`config.mk`:
```
export PLATFORM = ihp-sg13g2
export DESIGN_NAME = wb_stage_skid_flat
export DESIGN_NICKNAME = d
export VERILOG_FILES = /design/src/rtl/wb_pkg.sv /design/src/rtl/wb_stage_skid_if.sv /design/src/rtl/wb_load_align.sv /design/src/rtl/wb_stage_skid.sv /design/src/flat_wrapper.sv
export SDC_FILE = /design/constraint.sdc
export NUM_CORES = 1
export LEC_CHECK = 0
export BUFFER_PORTS_ARGS = -buffer_cell sg13g2_buf_2
export CORE_MARGIN = 22
export CORE_UTILIZATION = 30
export CTS_CLUSTER_SIZE = 8
export DETAILED_ROUTE_END_ITERATION = 12
export PLACE_DENSITY = 0.48
export SKIP_CTS_REPAIR_TIMING = 1
export SLEW_MARGIN = 20
export SYNTH_ARGS = -nofsm -noshare
export SYNTH_HDL_FRONTEND = slang
export SYNTH_SLANG_ARGS = --single-unit
```
`constraint.sdc`:
```
create_clock -name clk -period 4.6 [get_ports clk]
set_input_delay 0.46 -clock clk [delete_from_list [all_inputs] [get_ports clk]]
set_output_delay 0.46 -clock clk [all_outputs]
set_load 0.02 [all_outputs]
```
`src/rtl/wb_pkg.sv`:
```
// Shared definitions for the writeback skid stage: load-type encoding,
// byte-offset width helper and raw load-type decode.
package wb_pkg;

   typedef enum logic [2:0] {
      LT_NONE = 3'd0,
      LT_LB   = 3'd1,
      LT_LH   = 3'd2,
      LT_LW   = 3'd3,
      LT_LBU  = 3'd4,
      LT_LHU  = 3'd5,
      LT_LD   = 3'd6,
      LT_ALU  = 3'd7
   } load_type_e;

   function automatic int off_w(input int xlen);
      return $clog2(xlen / 8);
   endfunction

   // A doubleword load only exists on a 64-bit datapath; elsewhere it writes nothing.
   function automatic load_type_e decode_load_type(input logic [2:0] raw, input int xlen);
      load_type_e lt;
      lt = load_type_e'(raw);
      if (lt == LT_LD && xlen != 64) lt = LT_NONE;
      return lt;
   endfunction

endpackage

```
`src/rtl/wb_stage_skid_if.sv`:
```
// Handshake and data bundle between the memory stage, the writeback skid
// stage and the register file.
interface wb_stage_skid_if #(
   parameter int XLEN = 32,
   parameter int RD_W = 5
);
   logic            in_valid;
   logic            in_ready;
   logic [XLEN-1:0] alu_out_m;
   logic [XLEN-1:0] ram_data_m;
   logic [XLEN-1:0] result_m;
   logic [RD_W-1:0] rd_m;
   logic [2:0]      reg_write_m;
   logic            mem_to_reg_m;
   logic            out_valid;
   logic            out_ready;
   logic [XLEN-1:0] wdata_w;
   logic [RD_W-1:0] rd_w;
   logic            we_w;
   logic            misalign_w;

   modport slave (
      input  in_valid, alu_out_m, ram_data_m, result_m, rd_m, reg_write_m, mem_to_reg_m,
      input  out_ready,
      output in_ready, out_valid, wdata_w, rd_w, we_w, misalign_w
   );

   modport master (
      output in_valid, alu_out_m, ram_data_m, result_m, rd_m, reg_write_m, mem_to_reg_m,
      output out_ready,
      input  in_ready, out_valid, wdata_w, rd_w, we_w, misalign_w
   );
endinterface

```
`src/rtl/wb_load_align.sv`:
```
// Combinational load data alignment: picks the byte/half/word/double at the
// byte offset and sign- or zero-extends it, or passes the ALU result through.
module wb_load_align
   import wb_pkg::*;
#(
   parameter  int XLEN  = 32,
   localparam int OFF_W = off_w(XLEN)
) (
   input  logic [XLEN-1:0]  ram_data,
   input  logic [XLEN-1:0]  result,
   input  load_type_e       load_type,
   input  logic             mem_to_reg,
   input  logic [OFF_W-1:0] offset,
   output logic [XLEN-1:0]  wdata,
   output logic             misalign
);

   logic [XLEN-1:0] shifted;

   assign shifted = ram_data >> {offset, 3'b000};

   always_comb begin
      // NOTE: every output gets a default first so no path through the case infers a latch.
      wdata    = result;
      misalign = 1'b0;
      if (mem_to_reg) begin
         case (load_type)
            LT_LB:   wdata = XLEN'($signed(shifted[7:0]));
            LT_LH: begin
               wdata    = XLEN'($signed(shifted[15:0]));
               misalign = offset[0];
            end
            LT_LW: begin
               wdata    = XLEN'($signed(shifted[31:0]));
               misalign = |offset[1:0];
            end
            LT_LBU:  wdata = XLEN'(shifted[7:0]);
            LT_LHU: begin
               wdata    = XLEN'(shifted[15:0]);
               misalign = offset[0];
            end
            LT_LD: begin
               wdata    = shifted;
               misalign = |offset;
            end
            default: wdata = ram_data;
         endcase
      end
   end

endmodule

```
`src/rtl/wb_stage_skid.sv`:
```
// Writeback stage with a two-entry (main + skid) buffer and a registered in_ready.
// Optional alignment checking is enabled by defining WB_MISALIGN_CHK_EN.
module wb_stage_skid
   import wb_pkg::*;
#(
   parameter int XLEN = 32,
   parameter int RD_W = 5
) (
   input  logic                  clk,
   input  logic                  rst,
   input  logic                  clear,
   wb_stage_skid_if.slave        bus
);

   localparam int OFF_W = off_w(XLEN);

   typedef struct packed {
      logic [XLEN-1:0]  ram_data;
      logic [XLEN-1:0]  result;
      logic [RD_W-1:0]  rd;
      load_type_e       load_type;
      logic             mem_to_reg;
      logic [OFF_W-1:0] offset;
   } entry_t;

   entry_t main_q, main_d, skid_q, skid_d, in_entry;
   logic   main_valid_q, main_valid_d;
   logic   skid_valid_q, skid_valid_d;
   logic   in_ready_q, in_ready_d;
   logic   up_fire, dn_fire;
   logic   mis_raw;

   // Only the byte offset of the address is kept per entry.
   logic [XLEN-OFF_W-1:0] unused_alu_hi;
   assign unused_alu_hi = bus.alu_out_m[XLEN-1:OFF_W];

   assign up_fire = bus.in_valid && in_ready_q;
   assign dn_fire = main_valid_q && bus.out_ready;

   always_comb begin
      in_entry.ram_data   = bus.ram_data_m;
      in_entry.result     = bus.result_m;
      in_entry.rd         = bus.rd_m;
      in_entry.load_type  = decode_load_type(bus.reg_write_m, XLEN);
      in_entry.mem_to_reg = bus.mem_to_reg_m;
      in_entry.offset     = bus.alu_out_m[OFF_W-1:0];
   end

   always_comb begin
      main_d       = main_q;
      skid_d       = skid_q;
      main_valid_d = main_valid_q;
      skid_valid_d = skid_valid_q;
      if (clear) begin
         main_valid_d = 1'b0;
         skid_valid_d = 1'b0;
      end else if (!main_valid_q || dn_fire) begin
         if (skid_valid_q) begin
            main_d       = skid_q;
            main_valid_d = 1'b1;
            skid_valid_d = up_fire;
            if (up_fire) skid_d = in_entry;
         end else begin
            main_valid_d = up_fire;
            if (up_fire) main_d = in_entry;
         end
      end else if (up_fire) begin
         skid_d       = in_entry;
         skid_valid_d = 1'b1;
      end
      in_ready_d = !skid_valid_d;
   end

   // NOTE: non-blocking assignments here so every flop samples pre-edge values.
   always_ff @(posedge clk or posedge rst) begin
      if (rst) begin
         main_q       <= '0;
         skid_q       <= '0;
         main_valid_q <= 1'b0;
         skid_valid_q <= 1'b0;
         in_ready_q   <= 1'b0;
      end else begin
         main_q       <= main_d;
         skid_q       <= skid_d;
         main_valid_q <= main_valid_d;
         skid_valid_q <= skid_valid_d;
         in_ready_q   <= in_ready_d;
      end
   end

   wb_load_align #(.XLEN(XLEN)) u_align (
      .ram_data   (main_q.ram_data),
      .result     (main_q.result),
      .load_type  (main_q.load_type),
      .mem_to_reg (main_q.mem_to_reg),
      .offset     (main_q.offset),
      .wdata      (bus.wdata_w),
      .misalign   (mis_raw)
   );

`ifdef WB_MISALIGN_CHK_EN
   assign bus.misalign_w = main_valid_q && mis_raw;
`else
   logic unused_mis;
   assign unused_mis     = mis_raw;
   assign bus.misalign_w = 1'b0;
`endif

   assign bus.in_ready  = in_ready_q;
   assign bus.out_valid = main_valid_q;
   assign bus.rd_w      = main_q.rd;
   assign bus.we_w      = main_valid_q && (main_q.load_type != LT_NONE)
                          && (main_q.rd != '0) && !bus.misalign_w;

endmodule

```
`src/flat_wrapper.sv`:
```
// flat-port wrapper written by rule: the top's interface ports become plain ports
module wb_stage_skid_flat import wb_pkg::*;
#(
   parameter int XLEN = 32,
   parameter int RD_W = 5
)
  (clk, rst, clear, bus_in_valid, bus_alu_out_m, bus_ram_data_m, bus_result_m, bus_rd_m, bus_reg_write_m, bus_mem_to_reg_m, bus_out_ready, bus_in_ready, bus_out_valid, bus_wdata_w, bus_rd_w, bus_we_w, bus_misalign_w);
  wb_stage_skid_if #(.XLEN(XLEN), .RD_W(RD_W)) bus_i ();
  input  logic clk;
  input  logic rst;
  input  logic clear;
  input wire logic [$bits(bus_i.in_valid)-1:0] bus_in_valid;
  input wire logic [$bits(bus_i.alu_out_m)-1:0] bus_alu_out_m;
  input wire logic [$bits(bus_i.ram_data_m)-1:0] bus_ram_data_m;
  input wire logic [$bits(bus_i.result_m)-1:0] bus_result_m;
  input wire logic [$bits(bus_i.rd_m)-1:0] bus_rd_m;
  input wire logic [$bits(bus_i.reg_write_m)-1:0] bus_reg_write_m;
  input wire logic [$bits(bus_i.mem_to_reg_m)-1:0] bus_mem_to_reg_m;
  input wire logic [$bits(bus_i.out_ready)-1:0] bus_out_ready;
  output wire logic [$bits(bus_i.in_ready)-1:0] bus_in_ready;
  output wire logic [$bits(bus_i.out_valid)-1:0] bus_out_valid;
  output wire logic [$bits(bus_i.wdata_w)-1:0] bus_wdata_w;
  output wire logic [$bits(bus_i.rd_w)-1:0] bus_rd_w;
  output wire logic [$bits(bus_i.we_w)-1:0] bus_we_w;
  output wire logic [$bits(bus_i.misalign_w)-1:0] bus_misalign_w;
  assign bus_i.in_valid = bus_in_valid;
  assign bus_i.alu_out_m = bus_alu_out_m;
  assign bus_i.ram_data_m = bus_ram_data_m;
  assign bus_i.result_m = bus_result_m;
  assign bus_i.rd_m = bus_rd_m;
  assign bus_i.reg_write_m = bus_reg_write_m;
  assign bus_i.mem_to_reg_m = bus_mem_to_reg_m;
  assign bus_i.out_ready = bus_out_ready;
  assign bus_in_ready = bus_i.in_ready;
  assign bus_out_valid = bus_i.out_valid;
  assign bus_wdata_w = bus_i.wdata_w;
  assign bus_rd_w = bus_i.rd_w;
  assign bus_we_w = bus_i.we_w;
  assign bus_misalign_w = bus_i.misalign_w;
  wb_stage_skid #(.XLEN(XLEN), .RD_W(RD_W)) u_core (.clk(clk), .rst(rst), .clear(clear), .bus(bus_i));
endmodule
```
After elaboration in Yosys (flattened, before gate mapping)
Cells that the tools add are included.
- bits in registers: 153
- word-level logic and storage cells: 54
- output and inout bits: 41
- bits of input ports: 110
- equal/unequal tests: 8
- bitwise logic cells: 1
- reductions and logical operators: 14
- shifts and indexed selects: 1
- muxes and demuxes: 15
- operator list (kind ; count):
    75-bit two-way mux ; 5
    32-bit one-hot mux with 5 select lines ; 1
    32-bit two-way mux ; 1
    32-bit by 5-bit right shift with 32-bit output ; 1
    3-bit == test (second input constant) ; 4
    1-bit two-way mux ; 7
    3-bit by 2-bit == test with 1-bit output (second input constant) ; 2
    5-bit nonzero test ; 1
    1-bit logical AND ; 4
    2-bit nonzero test ; 2
    3-bit by 1-bit == test with 1-bit output (second input constant) ; 1
    3-bit two-way mux ; 1
    3-bit AND reduction ; 1
    3-bit nonzero test ; 1
    1-bit logical NOT ; 2
    2-bit by 1-bit != test with 1-bit output (second input constant) ; 1
    2-bit AND reduction ; 1
    2-bit OR reduction ; 1
    1-bit logical OR ; 1
    1-bit NOT ; 1

Depth between registers and ports, before layout
Gate-level depths: netlist of run 1.
- depth after elaboration: 5
- mapped depth: 9

Hierarchy
Synthesis of run 1 repeated with hierarchy kept, for this count alone.
- cells, all modules: 651
- area total of the unflattened synthesis: 14518.1 um^2
- by module, submodules not included (module ; instances ; sequential area each (um^2) ; area each (um^2) ; cells an instance):
    wb_stage_skid ; 1 ; 7495.3 ; 12283.5 ; 438
    wb_load_align ; 1 ; 0.0 ; 2234.7 ; 213

Least setup slack after synthesis of run 1
OpenSTA, ideal clock, no wires.
- path type: reg-to-output
- start point: register u_core.main_q[3] in the netlist's numbering
- end point: output bus_wdata_w[22]
- path slack: 3.110 ns
- arrival: 1.030 ns
- data required time: 4.140 ns
- buffers on the path: 4
- stages on the path, launching flop included: 10
- path through: dfrbpq_1 > buf_8 > or3_2 > nand2_2 > buf_8 > a21o_1 > buf_8 > buf_8 > a22oi_1 > a22oi_1
- longest elaborated chain between the ends: 4
- ends and longest elaborated chain (item ; RTL line ; text):
    start, declared ; wb_stage_skid.sv:26 ; entry_t main_q, main_d, skid_q, skid_d, in_entry;
    start signal, assigned ; wb_stage_skid.sv:83 ; main_q <= main_d;
    3-bit == test / 3-bit by 2-bit == test with 1-bit output (equally long branches) ; -- ;
    2-bit OR reduction (no line) ; -- ;
    32-bit one-hot mux with 5 select lines * ; wb_load_align.sv:27 ; case (load_type)
    32-bit two-way mux * ; wb_load_align.sv:26 ; if (mem_to_reg) begin
    end, declared ; flat_wrapper.sv:22 ; output wire logic [$bits(bus_i.wdata_w)-1:0] bus_wdata_w;
Mark *: on every way between the ends. The rest lies on a longest branch, timed or not.

Worst setup path in the final report of run 1
- start point: register u_core.main_q[0] in the netlist's numbering
- end point: output bus_wdata_w[11]
- longest elaborated chain between the ends: 3
- ends and longest elaborated chain (item ; RTL line ; text):
    32-bit by 5-bit right shift with 32-bit output ; wb_load_align.sv:20 ; assign shifted = ram_data >> {offset, 3'b000};
    32-bit one-hot mux with 5 select lines ; wb_load_align.sv:27 ;
    32-bit two-way mux ; wb_load_align.sv:26 ;
No other way between the ends.

==> summary.txt, run 1 <==
Run status
  – Status: finished, violations left
  – Failing checks: fanout limit

Placement
  – Post-DP HPWL: approximately 24,000 um
  – # placed instances: 952
  – Gpl congestion: about 0.54
  – DP Area: around 15,000 sq um
  – Port bufs: between 100 and 150

Power
  – Logic pwr share: 0.159
  – Peak supply drop: approximately 4700 uV
  – Sw Share: 0.217
  – Pwr Density: roughly 270 nW/um^2
  – Cell Int Power: approximately 0.0035 W
  – Switching pwr: about 0.001 W
  – Leak: ~2000 nW
  – Sequential power share: 0.509
  – Clock share of power: 0.332

Timing
  – Final setup viols: 0
  – Pins Over Slew Limit: 0
  – Period utilization: 0.523
  – Final TNS setup: 0 ns
  – Fmax: 0.416 GHz
  – Slew HR: 0.841
  – Final min period: roughly 2.4 ns
  – Worst slew pin tran: 0.398 ns
  – Max-fanout violation count: 1
  – RSZ-0062 raised after global routing: false
  – Final Skew: approximately 0.0040 ns
  – Final hold vios: 0

Setup path
  – Critical Path AT: between 1.5 and 2 ns
  – CP startpoint kind: flop
  – Critical path peak fanout: 8
  – Critical path endpoint category: primary output
  – Critical path type: reg2out
  – CP required: roughly 4.1 ns

Finish
  – Final Core Density: 0.358
  – Layout cell share with drive strength beyond 1: 0.173
  – Nets: between 1,000 and 1,500
  – Area grow syn2layout: 17.7%
  – Finished Cell Area: between 15,000 and 20,000 sq um
  – Ant. Diodes: 0
  – Non-Filler Instances: 1,008

GRT
  – Grt Metal3 use: 0.104
  – First-pass GRT wire length: about 46,000 um
  – Vias in the first global route: between 6,000 and 7,000
  – Total track usage: 0.0599
  – Metal4 Usage GRT: 0.00273
  – Antenna violations before repair: 0
  – Largest net degree at the start of global routing: 17
  – Total gr overflow: 0
  – Busiest grt layer: Metal2
  – Grt Metal2 use: 0.135

Route
  – # DRC: 0
  – Vias: 6,096
  – Routed Antenna Nets: 0
  – DR WL/cell: slightly above 30 um
  – 1st-iter DRT viols: 205
  – Vias per Instance: approximately 6
  – DRT Wirelength: between 30,000 and 40,000 um
  – 1st-pass router iterations: 4

Yosys
  – Compound-Gate Fraction of Synth Area: 0.157
  – Gate Count Post-Synth: roughly 800
  – Yosys cell types: 33
  – Ys Warns: 1
  – Syn Nets: about 900
  – Yosys reg bits: between 150 and 200
  – Sequential area share after synthesis: 0.526
  – Cell Area, Synth: 14,200 sq um
  – XOR/XNOR Fraction of Synth Area: 0.00306
  – Dominant synthesized flop cell: dfrbpq_1
  – Largest family of logic cells by synthesized area: compound AO/OA/AOI/OAI gates
  – Mapped Avg Cell Area: between 15 and 20 sq um
  – Mux cell area share after synthesis: 0.113
  – Simple-gate share of the synthesized area: 0.125

Floorplanning
  – Top Ports: around 150
  – Initial Utilization: 0.304
  – Die Wd: about 260 um
  – Row cnt: 57
  – Core area: around 47,000 sq um
  – Height of the die: 262 um
  – Die area: 68,600 sq um
  – Tapcell Cnt: 0

CTS
  – Clock latency on the worst-skew pair: about 0.37 ns
  – CTS tree: built
  – Clock sink total: roughly 150
  – Clock buffer depth: 3
  – Number of H-tree levels: 5
  – Clk root buf: buf_8
  – Clock transition at the registers of the reported paths: ~0.03 ns
  – CTS buffer count: roughly 50

Job
  – Max_cap viols: 0

Min path
  – Worst Hold Class: in2reg
[per-stage QoR]
| stage | hold WS [ns] | total power, W | worst slack, ns |
|---|---|---|---|
| after floorplan | 0.263 | 0.00282 | 1.33 |
| after global placement | 0.273 | 0.00304 | 2.49 |
| final | 0.239 | 0.00453 | 2.19 |
| after global routing | 0.212 | 0.00472 | 2.00 |
| after CTS | 0.211 | 0.00456 | 2.17 |
| after detailed placement | 0.276 | 0.00305 | 2.48 |
[worst paths after layout]
kind | startpoint | cells past startpoint | slack [ns] | to
worst min-delay path | clear | 2 | 0.24 | u_core.bus.out_valid
worst max register to register | u_core.skid_valid_q | 11 | 2.63 | u_core.main_q[68]
min in group asynchronous | rst | 3 | 0.50 | u_core.skid_q[25]
worst min register to register | u_core.skid_q[4] | 2 | 0.28 | u_core.skid_q[4]
max in group asynchronous | rst | 7 | 3.01 | u_core.skid_q[31]
worst max-delay path | u_core.main_q[0] | 9 | 2.19 | bus_wdata_w[11]
[cell type report]
class / instances / area [sq um]
timing repair buffer: 225 / 1850
fill: 3026 / 30100
clock buffer: 49 / 1500
tie: 1 / 7.26
multi-input combinational: 540 / 5680
inverter: 33 / 180
clock inverter: 7 / 38.1
sequential: 153 / 7500
[power by group through the flow]
stage                     clock network (W)  registers [W]  logic (W)
after floorplan                           0        0.00229   0.000531
after global placement                    0        0.00232   0.000719
after detailed placement                  0        0.00232   0.000726
after CTS                           0.00152        0.00231   0.000729
after global routing                0.00159        0.00233   0.000797
final                               0.00150        0.00231   0.000720
[flip-flops by register name (all words and copies together) (netlist names)]
signal and flops:
u_core.main_q 70, u_core.skid_q 75, u_core.bus.in_ready 1, u_core.bus.out_valid 1
u_core.bus.rd_w 5, u_core.skid_valid_q 1
[per-layer routing]
metal | vias up | wire (um) | share of wire
Metal1 | 3270 | - | -
Metal2 | 2773 | 15200 | 0.49
Metal3 | 53 | 15000 | 0.49
Metal4 | 0 | 514 | 0.017
Metal5 | - | 0 | 0
[kinds of logic after synthesis]
family	count (synthesis)
AO/OA/AOI/OAI	237
AND/OR/NAND/NOR	211
flip-flops	153
buffers and inverters	104
multiplexers	89
XOR/XNOR	3
other	1
[cells in the mapped netlist, types with 2 or more instances]
cell      number  area share
buf_2         21       0.013
buf_4          4      0.0041
nand2_1       20       0.010
inv_1         33       0.013
buf_1         32       0.016
nand3_1        3      0.0019
o21ai_1       17       0.011
xnor2_1        2      0.0020
a221oi_1       2      0.0020
mux2_1        89        0.11
buf_16         3      0.0096
nor3_1         2      0.0013
nor2b_1       80       0.051
a21oi_1      177        0.11
a22oi_1       39       0.030
dfrbpq_1     153        0.53
nor2_1        87       0.044
nand3b_1       9      0.0080
buf_8         11       0.018
[worst max-delay path, cell delays in order, from the launching register on]
cell      delay (ns)
dfrbpq_1        0.25
buf_1           0.20
buf_1           0.19
buf_1           0.17
buf_1           0.17
nand3b_1        0.11
o21ai_1         0.05
a22oi_1         0.10
a22oi_1         0.17
buf_2           0.15
[placed cells by master, fill, tap and decap left out, types with 2 or more instances in the layout]
cell      instances
a21oi_1         177
dfrbpq_1        153
buf_2           120
buf_1           105
mux2_1           89
nor2_1           87
nor2b_1          80
inv_1            40
a22oi_1          39
buf_8            33
nand2_1          20
o21ai_1          17
buf_16           16
nand3b_1          9
nand3_1           3
nor3_1            2
a221oi_1          2
xnor2_1           2
Note: power is estimated with default switching activity, not from simulation.
==> run 2, diff against run 1 <==
==> constraint.sdc (replaced) <==
create_clock -name clk -period 2.5 [get_ports clk]
set_input_delay 0.25 -clock clk [delete_from_list [all_inputs] [get_ports clk]]
set_output_delay 0.25 -clock clk [all_outputs]
set_load 0.02 [all_outputs]
==> run 2 against run 1 <==
  * The run still ends with fanout limit unresolved
  * Count of clock-buffer cells in the layout stayed put
  * Sequential cell count stayed put
  * Cell area is 0.35% higher
  * Routed wire length is 0.69% higher
  * Critical path type unchanged
  * Clock power is 83% higher
  * Via count is 0.43% higher
  * Clock skew hardly changed
==> summary.txt, run 2 (synthesis gave the netlist of run 1 again) <==
Timing
  – Final min period: 2.27 ns
  – Pins Over Slew Limit: 0 (unchanged)
  – Final setup viols: 0 (unchanged)
  – Final Skew: 0.00443 ns (+0.000428 ns)
  – Worst slew pin tran: 0.484 ns (+0.0862 ns)
  – Hold_ws: 0.0720 ns (-0.167 ns)
  – Slew HR: 0.807 (-0.0344)
  – Period utilization: 0.907
  – Max-fanout violation count: 1 (unchanged)
  – RSZ-0062 raised after global routing: false
  – Fmax: between 0.4 and 0.5 GHz
  – Final TNS setup: 0 ns (unchanged)
  – Final hold vios: 0 (unchanged)

CTS
  – CTS buffer count: 49 (unchanged)
  – Clock latency on the worst-skew pair: 0.37 ns (about the same)
  – Clock buffer depth: 3 (unchanged)
  – Clk root buf: buf_8
  – Clock transition at the registers of the reported paths: 0.03 ns (about the same)
  – Number of H-tree levels: 5 (unchanged)
  – CTS tree: built
  – Clock sink total: 153 (unchanged)

Min path
  – Worst Hold Class: in2reg

Finish
  – Most frequent cells in the layout: a21oi_1, dfrbpq_1, buf_2
  – Fillers: 2,993 (-1.1%)
  – Area occupied by multi-input gates: 5680 sq um (unchanged)
  – Final Core Density: 0.359 (+0.00124)
  – Area grow syn2layout: 18.1%
  – Register Area: 7500 sq um (unchanged)
  – Max reg flops: 75 (unchanged)
  – Layout cell share with drive strength beyond 1: 0.176 (+0.00310)
  – Ant. Diodes: 0 (unchanged)
  – Reg with most FFs: u_core.skid_q
  – Most common cell after layout, fill and taps aside: a21oi_1
  – Non-Filler Instances: 1,013 (+0.50%)
  – Nets: 1,118 (+0.45%)

Setup path
  – CP startpoint kind: flop
  – Critical path peak fanout: 8 (unchanged)
  – CP required: 2.25 ns (-1.89 ns)
  – Critical path type: reg2out
  – Critical Path AT: 2.02 ns (+0.07 ns)
  – Critical path endpoint category: primary output

Power
  – Pwr Density: 495 nW/um^2 (+83%)
  – Leak: 1980 nW (+0.20%)
  – Peak supply drop: 10,300 uV (+120%)

GRT
  – Total track usage: 0.0605 (+0.000656)
  – Vias in the first global route: 6,680 (+0.98%)
  – Antenna violations before repair: 0 (unchanged)
  – First-pass GRT wire length: 46,200 um (+0.22%)
  – Largest net degree at the start of global routing: 17 (unchanged)
  – Total gr overflow: 0 (unchanged)

Floorplanning
  – Top Ports: 151 (unchanged)
  – Core area: 46,800 sq um (unchanged)
  – Initial Utilization: 0.304 (unchanged)
  – Row cnt: 57 (unchanged)
  – Height of the die: 262 um (unchanged)
  – Die area: 68,600 sq um (unchanged)
  – Die Wd: 262 um (unchanged)
  – Tapcell Cnt: 0 (unchanged)

Run status
  – Failing checks: fanout limit
  – Status: finished, violations left

Placement
  – Gpl congestion: 0.539 (+0.17%)
  – Post-DP HPWL: 24,600 um (+1.2%)
  – Port bufs: 119 (unchanged)
  – # placed instances: 956 (+0.42%)

Route
  – DR WL/cell: 30.5 um (+0.19%)
  – DRT Wirelength: 30,900 um (+0.69%)
  – 1st-iter DRT viols: 265 (+29%)
  – 1st-pass router iterations: 4 (unchanged)
  – Vias per Instance: 6.04 (about the same)
  – # DRC: 0 (unchanged)
  – Routed Antenna Nets: 0 (unchanged)
  – Vias: 6,122 (+0.43%)

Job
  – Max_cap viols: 0 (unchanged)
## run 2: cell types whose count changed in the layout (fill, tap and decap cells not counted), sizes merged
cell / change
dlygate4sd3: +1
buf: +4
## run 2: final timing paths
path	startpoint	to	slack (ns)	cells past startpoint
min	bus_ram_data_m[18]	u_core.skid_q[61]	0.07	2
max	u_core.main_q[0]	bus_wdata_w[4]	0.23	9
max reg2reg	u_core.skid_valid_q	u_core.main_q[66]	0.90	7
min reg2reg	u_core.skid_q[4]	u_core.skid_q[4]	0.29	2
min in group asynchronous	rst	u_core.skid_q[71]	0.18	2
max in group asynchronous	rst	u_core.skid_q[56]	1.57	5
## run 2: final cells by class
| type | count | share of cell area |
|---|---|---|
| clock buffers | 49 | 0.0895 |
| clock inverters | 7 | 0.00227 |
| inverters | 33 | 0.0108 |
| multi-input cells | 540 | 0.338 |
| flip-flops and latches | 153 | 0.446 |
| tie cells | 1 | 0.000432 |
| repair buffers | 230 | 0.113 |
## run 2: stage by stage
stage / instance area, sq um / power (W) / setup slack (ns)
2_1_floorplan: 14200 / 0.00517 / 0.713
3_3_place_gp: 15300 / 0.00559 / 0.637
3_5_place_dp: 15300 / 0.00561 / 0.634
4_1_cts: 16800 / 0.00837 / 0.227
5_1_grt: 16800 / 0.00866 / 0.0554
6_report: 16800 / 0.00832 / 0.233
## run 2: worst max-delay path, stage by stage (launching register included)
cell,delay [ns]
dfrbpq_1,0.26
buf_1,0.20
buf_1,0.21
buf_1,0.21
mux2_1,0.20
a21oi_1,0.16
nor2_1,0.07
a21oi_1,0.09
a21oi_1,0.11
buf_2,0.13
## run 2: metal layers
| layer | wire length, um | track usage |
|---|---|---|
| Metal4 | 600 | 0.00196 |
| Metal2 | 15300 | 0.138 |
| Metal5 | 0 | 0 |
| Metal3 | 15000 | 0.106 |
## run 2: power breakdown
group | total [W] | switching [W] | internal [W]
logic | 0.00133 | 0.000728 | 0.000600
registers | 0.00425 | 0.000229 | 0.00402
clock network | 0.00275 | 0.000840 | 0.00190
total | 0.00832 | 0.00180 | 0.00652
==> run 3, diff against run 2 <==
--- a/config.mk
+++ b/config.mk
@@ -6,11 +6,13 @@
 export NUM_CORES = 1
 export LEC_CHECK = 0
 export BUFFER_PORTS_ARGS = -buffer_cell sg13g2_buf_2
+export CELL_PAD_IN_SITES_DETAIL_PLACEMENT = 1
+export CELL_PAD_IN_SITES_GLOBAL_PLACEMENT = 2
 export CORE_MARGIN = 22
 export CORE_UTILIZATION = 30
 export CTS_CLUSTER_SIZE = 8
 export DETAILED_ROUTE_END_ITERATION = 12
-export PLACE_DENSITY = 0.48
+export PLACE_DENSITY = 0.67
 export SKIP_CTS_REPAIR_TIMING = 1
 export SLEW_MARGIN = 20
 export SYNTH_ARGS = -nofsm -noshare
==> run 3 against run 2 <==
  * The flow still finishes with violations (fanout limit)
  * Largest cell class unchanged
  * Cell area about the same
  * Via count up 1.1%
  * Non-clock buffer count unchanged
  * Core utilization about the same
  * Critical endpoint is now bus_wdata_w[21]
  * Sequential share of layout area about the same
==> summary.txt, run 3 (synthesis gave the netlist of run 1 again) <==
Run status
  – Status: finished, violations left
  – Failing checks: fanout limit

Timing
  – Worst slew pin tran: 0.500 ns (+0.0162 ns)
  – Max-fanout violation count: 1 (unchanged)
  – Hold_ws: 0.0673 ns (-0.00478 ns)
  – Final TNS setup: 0 ns (unchanged)
  – RSZ-0062 raised after global routing: false
  – Final setup viols: 0 (unchanged)
  – Final hold vios: 0 (unchanged)
  – Slew HR: 0.801 (-0.00644)
  – Final Skew: 0.00797 ns (+0.00354 ns)
  – Setup WS post-layout: 0.415 ns (+0.182 ns)
  – Fmax: 0.480 GHz (+8.7%)
  – Final min period: 2.09 ns (-0.182 ns)
  – Pins Over Slew Limit: 0 (unchanged)
  – Period utilization: 0.834 (-0.0729)

Setup path
  – Critical path peak fanout: 8 (unchanged)
  – Critical path endpoint category: primary output
  – Worst reg2reg setup slack: 0.93 ns (+0.03 ns)
  – Critical path type: reg2out
  – Critical Path AT: 1.84 ns (-0.18 ns)
  – CP startpoint kind: flop
  – CP required: 2.25 ns (about the same)

Finish
  – Reg with most FFs: u_core.skid_q
  – Nets: 1,118 (unchanged)
  – Area grow syn2layout: 18.1% (about the same)
  – Most frequent cells in the layout: a21oi_1, dfrbpq_1, buf_2
  – Non-Filler Instances: 1,013 (unchanged)
  – Most common cell after layout, fill and taps aside: a21oi_1
  – Final Core Density: 0.359 (about the same)
  – Fillers: 3,253 (+8.7%)
  – Layout cell share with drive strength beyond 1: 0.177 (+0.000987)
  – Ant. Diodes: 0 (unchanged)
  – Max reg flops: 75 (unchanged)

CTS
  – Number of H-tree levels: 5 (unchanged)
  – CTS tree: built
  – Clock buffer depth: 3 (unchanged)
  – Clk root buf: buf_8
  – Clock transition at the registers of the reported paths: 0.03 ns (about the same)
  – Clock latency on the worst-skew pair: 0.38 ns (about the same)
  – Clock sink total: 153 (unchanged)
  – CTS buffer count: 49 (unchanged)

Min path
  – Worst Hold Class: in2reg

GRT
  – Total track usage: 0.0639 (+0.00335)
  – First-pass GRT wire length: 49,600 um (+7.2%)
  – Largest net degree at the start of global routing: 17 (unchanged)
  – Antenna violations before repair: 0 (unchanged)
  – Vias in the first global route: 6,941 (+3.9%)
  – Total gr overflow: 0 (unchanged)

Job
  – Max_cap viols: 0 (unchanged)

Route
  – 1st-iter DRT viols: 198 (-25%)
  – 1st-pass router iterations: 4 (unchanged)
  – DRT Wirelength: 32,700 um (+5.7%)
  – # DRC: 0 (unchanged)
  – Vias: 6,190 (+1.1%)
  – Routed Antenna Nets: 0 (unchanged)
  – DR WL/cell: 32.2 um (+5.7%)
  – Routed wl Metal3: 15,100 um (+0.93%)
  – Metal2 Wirelength: 17,400 um (+13%)
  – Vias per Instance: 6.11 (+1.1%)
  – DR WL Metal4: 164 um (-73%)

Floorplanning
  – Height of the die: 262 um (unchanged)
  – Die area: 68,600 sq um (unchanged)
  – Row cnt: 57 (unchanged)
  – Tapcell Cnt: 0 (unchanged)
  – Initial Utilization: 0.304 (unchanged)
  – Top Ports: 151 (unchanged)
  – Die Wd: 262 um (unchanged)
  – Core area: 46,800 sq um (unchanged)

Placement
  – # placed instances: 954 (-0.21%)
  – Place WS: 0.540 ns (-0.0943 ns)
  – Gpl congestion: 0.530 (-1.7%)
  – Port bufs: 119 (unchanged)
  – Post-DP HPWL: 25,900 um (+5.4%)

Power
  – Cell Int Power: 0.00652 W (about the same)
  – Clock share of power: 0.332 (+0.002)
  – Leak: 1900 nW (-3.8%)
  – Switching pwr: 0.00184 W (+2.5%)
  – Sequential power share: 0.507 (-0.003)
  – Pwr Density: 498 nW/um^2 (+0.59%)
  – Peak supply drop: 3840 uV (-63%)
  – Logic pwr share: 0.161 (about the same)
  – Sw Share: 0.220 (+0.00421)
==> run 3: cell count changes in the layout (fill, tap and decap cells not counted) <==
cell | previous run | this run
buf_1 | 106 | 105
buf_2 | 122 | 124
buf_4 | 1 | 0
==> run 3: final timing paths <==
kind / startpoint / endpoint / cells after the start
worst min register to register: u_core.skid_q[5] / u_core.skid_q[5] / 2
max in group asynchronous: rst / u_core.main_q[55] / 5
min in group asynchronous: rst / u_core.main_q[21] / 2
worst max-delay path: u_core.main_q[3] / bus_wdata_w[21] / 9
worst max register to register: u_core.bus.out_valid / u_core.main_q[40] / 7
worst min-delay path: bus_ram_data_m[14] / u_core.skid_q[57] / 2
==> run 3: layout make-up <==
type / count / area (sq um) / share of cell area
Sequential cell: 153 / 7500 / 0.446
Multi-Input combinational cell: 540 / 5680 / 0.338
Timing Repair Buffer: 230 / 1900 / 0.113
Clock buffer: 49 / 1500 / 0.0895
Inverter: 33 / 181 / 0.0108
Clock inverter: 7 / 38.1 / 0.00227
Tie cell: 1 / 7.26 / 0.000432
==> run 3: worst max-delay path, stage by stage, from the launching register on <==
cell	delay (ns)
dfrbpq_1	0.21
buf_1	0.14
inv_1	0.09
a21oi_1	0.08
a21o_1	0.19
buf_1	0.14
buf_1	0.18
a22oi_1	0.12
a22oi_1	0.16
buf_2	0.15
==> run 3: power groups by stage <==
stage               combinational (W)  clock (W)  sequential, W
CTS                           0.00137    0.00282        0.00425
global route                  0.00150    0.00294        0.00430
floorplan                    0.000977          0        0.00419
global placement              0.00133          0        0.00426
finish                        0.00135    0.00278        0.00425
detailed placement            0.00136          0        0.00427
==> run 3: routing by layer <==
layer,global-route usage,share of wire,vias to the layer above
Metal3,0.107,0.46,36
Metal1,-,-,3286
Metal5,0,0,-
Metal4,0,0.0050,0
Metal2,0.153,0.53,2868
==> run 3: stage by stage <==
stage | area [sq um] | power [W]
after floorplan | 14200 | 0.00517
after global placement | 15200 | 0.00560
after detailed placement | 15200 | 0.00563
after CTS | 16800 | 0.00844
after global routing | 16800 | 0.00873
final | 16800 | 0.00837
